## src/rtl/serial_subtractor.sv

```systemverilog
// Bit-serial subtractor: diff = a - b - bin, one bit per clock, LSB first.
// Optional macro SERIAL_SUB_OVF_EN adds the signed-overflow output ovf.
module serial_subtractor #(
  parameter int WIDTH = 4
) (
  input  logic             Clock,
  input  logic             Resetn,
  input  logic             start,
  input  logic [WIDTH-1:0] a,
  input  logic [WIDTH-1:0] b,
  input  logic             bin,
  output logic             busy,
  output logic             done,
  output logic [WIDTH-1:0] diff,
  output logic             bout
`ifdef SERIAL_SUB_OVF_EN
  ,
  output logic             ovf
`endif
);

  localparam int CW = $clog2(WIDTH) + 1;

  typedef enum logic [1:0] {
    S_IDLE = 2'd0,
    S_RUN  = 2'd1,
    S_DONE = 2'd2
  } state_t;

  state_t           state_q, state_d;
  logic [WIDTH-1:0] a_q, a_d, b_q, b_d;
  logic [WIDTH-2:0] res_q, res_d;
  logic             br_q, br_d;
  logic [CW-1:0]    cnt_q, cnt_d;
  logic             busy_q, busy_d, done_q, done_d;
  logic [WIDTH-1:0] diff_q, diff_d;
  logic             bout_q, bout_d;
`ifdef SERIAL_SUB_OVF_EN
  logic             a_msb_q, a_msb_d, b_msb_q, b_msb_d;
  logic             ovf_q, ovf_d;
`endif

  logic             accept_s;
  logic             last_s;
  logic             d_bit_s;
  logic             br_next_s;
  logic [WIDTH-1:0] shift_s;

  // Full-subtractor cell and the result register with the new bit in its MSB
  always_comb begin
    d_bit_s   = a_q[0] ^ b_q[0] ^ br_q;
    br_next_s = (~a_q[0] & b_q[0]) | (~(a_q[0] ^ b_q[0]) & br_q);
    shift_s   = {d_bit_s, res_q};
    accept_s  = start && ((state_q == S_IDLE) || (state_q == S_DONE));
    last_s    = (cnt_q == CW'(WIDTH - 1));
  end

  // Next-state, datapath and output logic
  always_comb begin
    state_d = state_q;
    a_d     = a_q;
    b_d     = b_q;
    res_d   = res_q;
    br_d    = br_q;
    cnt_d   = cnt_q;
    busy_d  = 1'b0;
    done_d  = 1'b0;
    diff_d  = diff_q;
    bout_d  = bout_q;
`ifdef SERIAL_SUB_OVF_EN
    a_msb_d = a_msb_q;
    b_msb_d = b_msb_q;
    ovf_d   = ovf_q;
`endif
    if (accept_s) begin
      state_d = S_RUN;
      a_d     = a;
      b_d     = b;
      br_d    = bin;
      res_d   = '0;
      cnt_d   = '0;
      busy_d  = 1'b1;
`ifdef SERIAL_SUB_OVF_EN
      a_msb_d = a[WIDTH-1];
      b_msb_d = b[WIDTH-1];
`endif
    end else begin
      case (state_q)
        S_IDLE: state_d = S_IDLE;
        S_RUN: begin
          a_d   = {1'b0, a_q[WIDTH-1:1]};
          b_d   = {1'b0, b_q[WIDTH-1:1]};
          res_d = shift_s[WIDTH-1:1];
          br_d  = br_next_s;
          cnt_d = cnt_q + CW'(1);
          if (last_s) begin
            // Results are published only here, so partial sums never show.
            state_d = S_DONE;
            done_d  = 1'b1;
            diff_d  = shift_s;
            bout_d  = br_next_s;
`ifdef SERIAL_SUB_OVF_EN
            ovf_d   = (a_msb_q ^ b_msb_q) & (a_msb_q ^ d_bit_s);
`endif
          end else begin
            state_d = S_RUN;
            busy_d  = 1'b1;
          end
        end
        S_DONE:  state_d = S_IDLE;
        default: state_d = S_IDLE;
      endcase
    end
  end

  // State and datapath registers
  always_ff @(posedge Clock or negedge Resetn) begin
    if (!Resetn) begin
      state_q <= S_IDLE;
      a_q     <= '0;
      b_q     <= '0;
      res_q   <= '0;
      br_q    <= 1'b0;
      cnt_q   <= '0;
      busy_q  <= 1'b0;
      done_q  <= 1'b0;
      diff_q  <= '0;
      bout_q  <= 1'b0;
`ifdef SERIAL_SUB_OVF_EN
      a_msb_q <= 1'b0;
      b_msb_q <= 1'b0;
      ovf_q   <= 1'b0;
`endif
    end else begin
      state_q <= state_d;
      a_q     <= a_d;
      b_q     <= b_d;
      res_q   <= res_d;
      br_q    <= br_d;
      cnt_q   <= cnt_d;
      busy_q  <= busy_d;
      done_q  <= done_d;
      diff_q  <= diff_d;
      bout_q  <= bout_d;
`ifdef SERIAL_SUB_OVF_EN
      a_msb_q <= a_msb_d;
      b_msb_q <= b_msb_d;
      ovf_q   <= ovf_d;
`endif
    end
  end

  assign busy = busy_q;
  assign done = done_q;
  assign diff = diff_q;
  assign bout = bout_q;
`ifdef SERIAL_SUB_OVF_EN
  assign ovf  = ovf_q;
`endif

endmodule
```

## config.mk

```make
export PLATFORM = ihp-sg13g2
export DESIGN_NAME = serial_subtractor
export DESIGN_NICKNAME = d
export VERILOG_FILES = /design/src/rtl/serial_subtractor.sv
export SDC_FILE = /design/constraint.sdc
export NUM_CORES = 1
export LEC_CHECK = 0
export BUFFER_PORTS_ARGS = -buffer_cell sg13g2_buf_1
export CELL_PAD_IN_SITES_DETAIL_PLACEMENT = 0
export CELL_PAD_IN_SITES_GLOBAL_PLACEMENT = 1
export CORE_AREA = 18 18 81 84
export DETAILED_ROUTE_END_ITERATION = 8
export DIE_AREA = 0 0 99 102
export PLACE_DENSITY = 0.78
export SETUP_SLACK_MARGIN = 0.02
export SYNTH_ARGS = -nofsm -noshare
export SYNTH_HDL_FRONTEND = slang
export SYNTH_SLANG_ARGS = --single-unit
```

## constraint.sdc

```tcl
create_clock -name Clock -period 1.2 [get_ports Clock]
set_clock_uncertainty 0.2 [all_clocks]
set_input_delay 0.18 -clock Clock [delete_from_list [all_inputs] [get_ports Clock]]
set_output_delay 0.18 -clock Clock [all_outputs]
set_load 0.01 [all_outputs]
```

==> summary.txt, run 1 <==
Status
  • Status: finished clean

STA
  • Final hold slack: 0.100 ns
  • Hold violation count in the final report: 0
  • Final WS setup: ~0.057 ns
  • Final setup fails: 0
  • Min Tclk post-route: 1.14 ns
  • Slew Viols, Final: 0
  • RSZ-0062 raised after global routing: yes
  • Final Cycle Share: about 95%
  • Pins over their fanout limit: 0
  • Fmax: about 870 MHz
  • Max_slew headroom: 91.3%
  • Tightest Pin Transition: roughly 0.22 ns

Synth
  • Post-synthesis cell type count: 16
  • Top post-synthesis cells by area: dfrbpq_1, a22oi_1, nand2_1
  • Cell area after synthesis: roughly 1600 um^2
  • Post-synth top area cell: dfrbpq_1
  • Synth warn: 1
  • Commonest cells post-synth: dfrbpq_1, nand2_1, a22oi_1
  • Sequential-to-total area share from yosys stat: approximately two thirds
  • Top-count cell post-synth: dfrbpq_1
  • Mapped Cells: 80
  • Synth Register Bits: 22
  • Post-Syn Nets: 92
  • Avg Inst Size Synth: 20.6 um^2
  • Post-synth top area share: roughly 65%
  • Primary FF master, synth: dfrbpq_1

Placed design
  • Post-DP HPWL: ~2000 um
  • Port bufs: 18
  • Worst slack, placed: between 0.04 and 0.05 ns
  • GPL Wtd Cong: roughly 0.50
  • Placed insts: ~100

CTS
  • H-tree depth: 2
  • CTS Buffer Depth: 2
  • Num CTS Buffers: 5
  • CTS sink cnt: 22
  • Worst skew pair latency: ~0.20 ns
  • CTS root buf: buf_2
  • Clock transition at path regs: 0.07 ns
  • CTS tree: done

Power
  • LEAKAGE: 0.134 uW
  • Sequential share of power: between 60% and 70%
  • NetSw: between 600 and 700 uW
  • Internal power: ~1900 uW
  • Worst ir drop on vdd: roughly 9.3 mV
  • Clock share of power: a little under a tenth
  • Pwr Density: roughly 1200 nW/um^2
  • Switching share of power: between 20% and 30%
  • Combinational share of power: around 28%

GRT
  • Vias in the first global route: between 700 and 800
  • Initial antenna violation count: 0
  • Global Route Usage Sum: under 10%
  • First-pass GRT wire length: 4390 um
  • Total gr overflow: 0
  • Maximum number of pins on one net before global-route repair: 9

Route
  • WL per Instance: around 22 um
  • DR iter-0 viols: between 40 and 50
  • Avg Vias per Cell: approximately 5.4
  • Detailed-router iteration count before antenna repair: 3
  • DRT Metal2 WL: 1510 um
  • DRC: 0
  • Metal3 WL: between 1000 and 1500 um
  • Antenna viol nets, final: 0
  • Via count of the routed design: 654
  • Metal4 WL: 0 um
  • Overall routed net length: approximately 2700 um

Setup path
  • Worst Reg-to-Reg Cells: 4
  • CP required: about 1.1 ns
  • RR Endpoint: diff[2]
  • CP Max Fanout: 7
  • Crit path DAT: 1.02 ns
  • Crit path launch type: flip-flop
  • Reg-to-reg critical path startpoint: busy
  • Critical path class: flip-flop to flip-flop
  • Endpoint class of the critical path: flip-flop
  • Internal reg-to-reg setup slack: between 0.05 and 0.06 ns

Worst hold path
  • HP Class: flip-flop to flip-flop
  • Worst Hold Path EP: b_q[2]
  • Hold path cells: 2
  • Worst hold start: b_q[2]

Cells and area
  • Sequential Area: about 1100 um^2
  • Final Non-Filler Cells: between 100 and 150
  • # fillers: between 200 and 250
  • NumNets Final: 133
  • Fraction of layout cells with a size suffix above 1: between 10 and 15%
  • Diode count: 0
  • Area growth syn-to-layout: 25.0%
  • Multi-input logic area: 526 um^2

Run
  • Maxcap violations: 0

Floorplanning
  • Initial cell density of the core: about two fifths
  • Die footprint: 10100 um^2
  • Die Ht: 102 um
  • # Taps: 0
  • Core area: 4010 um^2
  • Die X: 99 um
  • Row cnt: 17
  • Top Ports: 19
[area by class of cell]
| cell class | count | share of cell area, % |
|---|---|---|
| flip-flops and latches | 22 | 52.4 |
| multi-input cells | 50 | 25.5 |
| repair buffers | 37 | 18.0 |
| clock buffers | 5 | 2.20 |
| inverters | 5 | 1.32 |
| clock inverters | 2 | 0.528 |
[sequential cells by signal, indices dropped and copies added, names as in the netlist]
name and flops:
res_q 3, done 1, cnt_q 3, a_q 4, b_q 4, br_q 1
diff 4, bout 1, busy 1
[per-layer routing]
metal	up-vias	share of wire (%)	GRT usage, %
Metal5	-	0	0
Metal4	0	0	0
Metal3	0	43	6.73
Metal2	286	57	10.2
Metal1	368	-	-
[kinds of logic after synthesis]
logic type / Yosys count / share of synthesized area (%)
multiplexers: 5 / 5.50
XOR/XNOR: 4 / 3.52
flip-flops: 22 / 65.4
buffers and inverters: 8 / 2.97
AO/OA/AOI/OAI: 15 / 9.99
AND/OR/NAND/NOR: 26 / 12.7
[layout by cell type, fill, tap and decap left out]
master and n:
a21o_1 2, a21oi_1 1, a22oi_1 12, buf_1 22, buf_2 9, buf_4 2
dfrbpq_1 21, dfrbpq_2 1, dlygate4sd3_1 9, inv_1 7, mux2_1 5, nand2_1 16
nand3_1 1, nand3b_1 1, nor2_1 3, nor2_2 2, nor2b_1 2, nor2b_2 1
xnor2_1 3, xor2_1 1
[stage by stage]
stage / cell area (um^2) / power [uW] / util (%) / setup TNS, ns
after detailed placement: 1840 / 2240 / 45.8 / 0
after CTS: 2040 / 2490 / 50.9 / 0
after floorplan: 1650 / 2000 / - / 0
final: 2060 / 2490 / 51.4 / 0
after global placement: 1840 / 2210 / 45.8 / 0
after global routing: 2060 / 2640 / 51.4 / -0.00347
[worst max-delay path: stages, from the launching register on]
cell	delay, ns
dfrbpq_2	0.20
nor2b_2	0.10
nand3_1	0.13
nor2_2	0.19
mux2_1	0.20
[how the worst max path moves through the flow]
stage / from / end / slack [ns] / depth (start not counted)
final: busy / diff[2] / 0.06 / 4
after global routing: busy / diff[2] / -0.003 / 4
after CTS: busy / cnt_q[0] / 0.02 / 5
after detailed placement: busy / cnt_q[0] / 0.04 / 5
after global placement: busy / cnt_q[0] / 0.06 / 5
after floorplan: busy / bout / 0.06 / 4
[power by group through the flow]
| stage | clock [uW] | combinational, uW | sequential, uW |
|---|---|---|---|
| after global routing | 284 | 772 | 1580 |
| after global placement | 0 | 638 | 1570 |
| after CTS | 248 | 677 | 1560 |
| final | 238 | 686 | 1560 |
| after detailed placement | 0 | 654 | 1580 |
| after floorplan | 0 | 431 | 1570 |
[repair_timing]
item | in CTS | in global routing
setup buffers | 0 | 2
setup endpoints to repair | 0 | 18
hold buffers | 9 | 0
resized for setup | 0 | 3
hold endpoints to repair | 9 | 0
(Power assumes the default switching activity.)
==> run 2: changes to the inputs <==
--- a/config.mk
+++ b/config.mk
@@ -5,13 +5,13 @@
 export SDC_FILE = /design/constraint.sdc
 export NUM_CORES = 1
 export LEC_CHECK = 0
-export BUFFER_PORTS_ARGS = -buffer_cell sg13g2_buf_1
 export CELL_PAD_IN_SITES_DETAIL_PLACEMENT = 0
 export CELL_PAD_IN_SITES_GLOBAL_PLACEMENT = 1
 export CORE_AREA = 18 18 81 84
 export DETAILED_ROUTE_END_ITERATION = 8
 export DIE_AREA = 0 0 99 102
-export PLACE_DENSITY = 0.78
+export DONT_BUFFER_PORTS = 1
+export PLACE_DENSITY = 0.71
 export SETUP_SLACK_MARGIN = 0.02
 export SYNTH_ARGS = -nofsm -noshare
 export SYNTH_HDL_FRONTEND = slang
==> constraint.sdc (replaced) <==
create_clock -name Clock -period 1.2 [get_ports Clock]
set_clock_uncertainty 0.2 [all_clocks]
set_input_delay 0.06 -clock Clock [delete_from_list [all_inputs] [get_ports Clock]]
set_output_delay 0.06 -clock Clock [all_outputs]
set_load 0.01 [all_outputs]
==> run 2 against run 1 <==
Clock power increased by 2%; sequential share of layout area increased by 2.1 points; flip-flop and latch count unchanged; register-to-register slack improved by 0.02 ns; worst setup slack improved by 0.018 ns; final area fell by 3.9%; sequential power is essentially flat; core utilization shrank 2.0 points; final cell count is 11% lower; maximum frequency up 1.6%; total power down 1.7%; critical endpoint is now diff[3]; largest cell class unchanged.
==> summary.txt, run 2 (synthesized netlist as in run 1, its figures left out) <==
Floorplanning
  • Row cnt: 17 (unchanged)
  • Die Ht: 102 um (unchanged)
  • # Taps: 0 (unchanged)
  • Initial cell density of the core: 41.1% (unchanged)
  • Die footprint: 10100 um^2 (unchanged)
  • Core area: 4010 um^2 (unchanged)
  • Top Ports: 19 (unchanged)
  • Die X: 99 um (unchanged)

Route
  • DRC: 0 (unchanged)
  • Antenna viol nets, final: 0 (unchanged)
  • Metal3 WL: 1260 um (was 1160 um)
  • DR iter-0 viols: 26 (was 46)
  • Avg Vias per Cell: 5.81 (was 5.40)
  • Metal4 WL: 1 um (was 0 um)
  • Detailed-router iteration count before antenna repair: 4 (was 3)
  • DRT Metal2 WL: 1250 um (was 1510 um)
  • Overall routed net length: 2510 um (was 2660 um)
  • Via count of the routed design: 627 (was 654)
  • Top Metal Used: Metal4 (was Metal3)
  • WL per Instance: 23.3 um (was 22.0 um)

CTS
  • CTS root buf: buf_2 (unchanged)
  • CTS sink cnt: 22 (unchanged)
  • CTS tree: done (unchanged)
  • Clock transition at path regs: 0.06 ns (was 0.07 ns)
  • H-tree depth: 2 (unchanged)
  • Num CTS Buffers: 5 (unchanged)
  • CTS Buffer Depth: 2 (unchanged)
  • Worst skew pair latency: 0.20 ns (about the same)

GRT
  • Maximum number of pins on one net before global-route repair: 23 (was 9)
  • Total gr overflow: 0 (unchanged)
  • Initial antenna violation count: 0 (unchanged)
  • Vias in the first global route: 639 (was 708)
  • First-pass GRT wire length: 4090 um (was 4390 um)
  • Global Route Usage Sum: 3.84% (was 4.15%)

Placed design
  • Post-DP HPWL: 1800 um (was 2010 um)
  • GPL Wtd Cong: 0.478 (was 0.500)
  • Placed cell areas: 1700 um^2 (was 1840 um^2)
  • Port bufs: 0 (was 18)
  • Placed insts: 85 (was 103)

Cells and area
  • Multi-input logic area: 523 um^2 (was 526 um^2)
  • Commonest non-fill, non-tap cell in the layout: dfrbpq_1 (was buf_1)
  • Area growth syn-to-layout: 20.1% (was 25.0%)
  • Diode count: 0 (unchanged)
  • Leading cell types in the layout, fill and taps excluded: dfrbpq_1, nand2_1, a22oi_1 (was buf_1, dfrbpq_1, nand2_1)
  • Finished layout cell area: 1980 um^2 (was 2060 um^2)
  • # fillers: 221 (was 223)
  • Sequential Area: 1080 um^2 (unchanged)
  • Final Non-Filler Cells: 108 (was 121)
  • Final Core Density: 49.4% (was 51.4%)
  • NumNets Final: 120 (was 133)
  • Fraction of layout cells with a size suffix above 1: 11.1% (was 12.4%)

Worst hold path
  • Hold path cells: 2 (unchanged)
  • HP Class: flip-flop to flip-flop (unchanged)

STA
  • Final setup fails: 0 (unchanged)
  • Pins over their fanout limit: 0 (unchanged)
  • Slew Viols, Final: 0 (unchanged)
  • Final Cycle Share: 93.8% (was 95.2%)
  • Tightest Pin Transition: 0.231 ns (was 0.217 ns)
  • RSZ-0062 raised after global routing: yes (unchanged)
  • Hold violation count in the final report: 0 (unchanged)
  • Min Tclk post-route: 1.13 ns (was 1.14 ns)
  • Setup TNS: 0 ns (unchanged)
  • Fmax: 889 MHz (was 875 MHz)
  • Max_slew headroom: 90.8% (was 91.3%)

Status
  • Status: finished clean (unchanged)

Setup path
  • CP required: 1.08 ns (about the same)
  • Critical path class: flip-flop to flip-flop (unchanged)
  • CP Max Fanout: 6 (was 7)
  • Crit path launch type: flip-flop (unchanged)
  • Crit path DAT: 1.01 ns (was 1.02 ns)
  • Worst Reg-to-Reg Cells: 4 (unchanged)
  • Endpoint class of the critical path: flip-flop (unchanged)

Power
  • Total chip power: 2440 uW (was 2490 uW)
  • Worst ir drop on vdd: 6.72 mV (was 9.28 mV)
  • LEAKAGE: 0.140 uW (was 0.134 uW)
  • Pwr Density: 1230 nW/um^2 (was 1210 nW/um^2)

Run
  • Maxcap violations: 0 (unchanged)
## run 2: changes by cell type in the layout (fill, tap and decap cells not counted)
cell	previous run	this run
buf_4	2	0
buf_1	22	9
nor2_2	2	1
nor2_1	3	4
dlygate4sd3_1	9	11
buf_8	0	1
buf_2	9	8
## run 2: cell type report
class	count	area share, %
clock buffers	5	2.29
clock inverters	2	0.549
inverters	5	1.37
multi-input cells	50	26.4
flip-flops and latches	22	54.5
repair buffers	24	14.9
## run 2: path summary, 6_finish.rpt
check,start,to,slack [ns]
min reg2reg,a_q[1],a_q[1],0.10
min in group asynchronous,Resetn,res_q[1],0.23
max in group asynchronous,Resetn,diff[2],0.26
max reg2reg,busy,diff[3],0.07
min,a_q[1],a_q[1],0.10
max,busy,diff[3],0.07
## run 2: metal layers
metal	track usage, %	vias up
Metal1	-	345
Metal4	0	0
Metal3	6.09	2
Metal5	0	-
Metal2	9.59	280
## run 2: stage by stage
step           hold slack [ns]  setup WS [ns]
2_1_floorplan          -0.0430         0.0595
3_3_place_gp           -0.0344        0.00489
3_5_place_dp           -0.0336        0.00921
4_1_cts                  0.105         0.0529
5_1_grt                  0.129         0.0120
6_report                 0.102         0.0749
## run 2: timing repair
item                                    in CTS  in global routing
pin swaps                                    1                  2
hold buffers                                11                  0
setup buffers                                1                  0
endpoints found under the setup margin      11                  8
endpoints found under the hold margin       33                  0
gates resized for setup                      3                  0
## run 2: critical path, stage by stage (launching register included)
cell	delay (ns)
dfrbpq_2	0.22
nor2b_2	0.11
nand3_1	0.11
nor2_2	0.17
mux2_1	0.19
## run 2: power breakdown
group / switching, uW / total [uW] / internal, uW
Combinational: 294 / 611 / 318
Clock: 155 / 243 / 88.3
Sequential: 154 / 1590 / 1440
==> run 3: changes to the inputs <==
--- a/config.mk
+++ b/config.mk
@@ -11,7 +11,7 @@
 export DETAILED_ROUTE_END_ITERATION = 8
 export DIE_AREA = 0 0 99 102
 export DONT_BUFFER_PORTS = 1
-export PLACE_DENSITY = 0.71
+export PLACE_DENSITY = 0.74
 export SETUP_SLACK_MARGIN = 0.02
 export SYNTH_ARGS = -nofsm -noshare
 export SYNTH_HDL_FRONTEND = slang
==> constraint.sdc (replaced) <==
create_clock -name Clock -period 0.9 [get_ports Clock]
set_clock_uncertainty 0.2 [all_clocks]
set_input_delay 0.045 -clock Clock [delete_from_list [all_inputs] [get_ports Clock]]
set_output_delay 0.045 -clock Clock [all_outputs]
set_load 0.01 [all_outputs]
==> run 3 against run 2 <==
The run now ends with negative hold slack, max-fanout violations, negative setup slack unresolved; critical endpoint is now diff[1]; final cell count up 4.6%; register-to-register slack worse by 0.24 ns; critical path depth down 3; core utilization increased by 2.9 points; routed wire length rose by 3.9%; non-clock buffer count increased by 4; flip-flop and latch count unchanged.
==> summary.txt, run 3 (synthesized netlist as in run 1, its figures left out) <==
CTS
  • CTS tree: done (unchanged)
  • CTS Buffer Depth: 2 (unchanged)
  • Worst skew pair latency: 0.20 ns (about the same)
  • H-tree depth: 2 (unchanged)
  • CTS root buf: buf_2 (unchanged)
  • Num CTS Buffers: 5 (unchanged)
  • Clock transition at path regs: 0.07 ns (was 0.06 ns)
  • CTS sink cnt: 22 (unchanged)

Power
  • LEAKAGE: 0.132 uW (was 0.140 uW)
  • Worst ir drop on vdd: 11.6 mV (was 6.72 mV)
  • Pwr Density: 1680 nW/um^2 (was 1230 nW/um^2)

Route
  • Overall routed net length: 2610 um (was 2510 um)
  • DRT Metal2 WL: 1360 um (was 1250 um)
  • DRC: 0 (unchanged)
  • Detailed-router iteration count before antenna repair: 4 (unchanged)
  • DR iter-0 viols: 18 (was 26)
  • Via count of the routed design: 632 (was 627)
  • Antenna viol nets, final: 0 (unchanged)
  • WL per Instance: 23.1 um (was 23.3 um)
  • Metal3 WL: 1230 um (was 1260 um)
  • Metal4 WL: 20 um (was 1 um)
  • Avg Vias per Cell: 5.59 (was 5.81)

Floorplanning
  • Initial cell density of the core: 41.1% (unchanged)
  • Top Ports: 19 (unchanged)
  • Die footprint: 10100 um^2 (unchanged)
  • Die Ht: 102 um (unchanged)
  • Core area: 4010 um^2 (unchanged)
  • # Taps: 0 (unchanged)
  • Die X: 99 um (unchanged)
  • Row cnt: 17 (unchanged)

STA
  • Final hold slack: -0.00865 ns (was 0.102 ns)
  • Slew Viols, Final: 0 (unchanged)
  • Final WS setup: -0.186 ns (was 0.0749 ns)
  • Final setup fails: 44 (was 0)
  • Hold violation count in the final report: 3 (was 0)
  • Pins over their fanout limit: 1 (was 0)
  • RSZ-0062 raised after global routing: yes (unchanged)
  • Tightest Pin Transition: 0.582 ns (was 0.231 ns)
  • Final Cycle Share: 121%
  • Setup TNS: -6.84 ns (was 0 ns)
  • Fmax: between 900 and 1000 MHz
  • Max_slew headroom: 76.8% (was 90.8%)
  • Min Tclk post-route: roughly 1.1 ns

GRT
  • Total gr overflow: 0 (unchanged)
  • Initial antenna violation count: 0 (unchanged)
  • Global Route Usage Sum: 3.86% (was 3.84%)
  • Maximum number of pins on one net before global-route repair: 23 (unchanged)
  • First-pass GRT wire length: 4100 um (was 4090 um)
  • Vias in the first global route: 664 (was 639)

Cells and area
  • Area growth syn-to-layout: 27.3% (was 20.1%)
  • # fillers: 225 (was 221)
  • Fraction of layout cells with a size suffix above 1: 16.8% (was 11.1%)
  • Final Core Density: 52.4% (was 49.4%)
  • Commonest non-fill, non-tap cell in the layout: dfrbpq_1 (unchanged)
  • Leading cell types in the layout, fill and taps excluded: dfrbpq_1, nand2_1, a22oi_1 (unchanged)
  • NumNets Final: 124 (was 120)
  • Diode count: 0 (unchanged)

Setup path
  • Critical path class: input pin to async pin (was flip-flop to flip-flop)
  • Worst stage delay on the critical path: 0.75 ns (was 0.22 ns)
  • Crit path capture: diff[1] (was diff[3])
  • CP Cell Sequence: dlygate4sd3_1 (was nor2b_2, nand3_1, nor2_2, mux2_1)
  • Reg-to-reg critical path startpoint: busy (unchanged)
  • Crit path DAT: 0.79 ns (was 1.01 ns)
  • Endpoint class of the critical path: async pin (was flip-flop)
  • CP delay by family, top: buffers and inverters (was simple AND/OR/NAND/NOR gates)
  • Worst Reg-to-Reg Cells: 4 (unchanged)
  • CP Max Fanout: 22 (was 6)
  • RR Endpoint: diff[1] (was diff[3])
  • Internal reg-to-reg setup slack: -0.17 ns (was 0.07 ns)
  • CP required: 0.61 ns (was 1.08 ns)
  • Crit path launch type: input pin (was flip-flop)
  • CP Depth: 1 (was 4)
  • Slowest-stage cell, CP: dlygate4sd3_1 (was dfrbpq_2)
  • Worst setup path start: Resetn (was busy)
  • Worst path bufs/invs: 1 (was 0)

Worst hold path
  • Hold path cells: 4 (was 2)
  • HP Class: input pin to flip-flop (was flip-flop to flip-flop)

Status
  • Failing checks: negative hold slack, max-fanout violations, negative setup slack
  • Status: finished with violations (was finished clean)

Placed design
  • Post-DP HPWL: 1850 um (was 1800 um)
  • GPL Wtd Cong: 0.500 (was 0.478)
  • Port bufs: 0 (unchanged)

Run
  • Maxcap violations: 0 (unchanged)
==> run 3: worst min path at each step <==
stage | startpoint | to
6_report | start | cnt_q[1]
5_1_grt | start | cnt_q[1]
4_1_cts | Resetn | b_q[2]
3_5_place_dp | Resetn | b_q[2]
3_3_place_gp | Resetn | b_q[2]
2_1_floorplan | Resetn | a_q[0]
==> run 3: routing by layer <==
layer / global-route usage, % / share of wire (%)
Metal5: 0 / 0
Metal4: 0 / 0.77
Metal3: 6.65 / 47
Metal2: 8.98 / 52
==> run 3: cell type report <==
class | count | area [um^2] | share of cell area, %
repair buffers | 28 | 396 | 18.8
clock inverters | 2 | 10.9 | 0.519
inverters | 5 | 27.2 | 1.30
flip-flops and latches | 22 | 1080 | 51.4
multi-input cells | 50 | 533 | 25.4
clock buffers | 6 | 52.6 | 2.51
==> run 3: power by group <==
| group | switching (uW) | total (uW) | internal [uW] |
|---|---|---|---|
| clock network | 207 | 338 | 130 |
| logic | 467 | 1090 | 620 |
| registers | 185 | 2100 | 1910 |
==> run 3: tightest hold or removal path: cells and delay by family <==
kind / cells / cell delay [ns]
buffers and inverters: 2 / 0.15
AND/OR/NAND/NOR: 2 / 0.14
==> run 3: per-stage QoR <==
stage / hold WS (ns) / worst slack [ns] / cell area, um^2 / cells / power (uW)
finish: -0.00865 / -0.186 / 2100 / 113 / 3520
global route: -0.0267 / -0.236 / 2100 / 113 / 3720
CTS: -0.260 / -0.178 / 2040 / 111 / 3450
detailed placement: -0.0466 / -0.190 / 1770 / 93 / 2980
global placement: -0.0480 / -0.160 / 1770 / 93 / 2950
floorplan: -0.0580 / -0.215 / 1650 / 80 / 2680
==> run 3: what timing repair did <==
| action | CTS | global route |
|---|---|---|
| endpoints found under the hold margin | 34 | 25 |
| hold buffers | 9 | 1 |
| setup endpoints to repair | 22 | 22 |
| setup buffers | 1 | 1 |
| resized for setup | 9 | 4 |
| pin swaps | 1 | 2 |
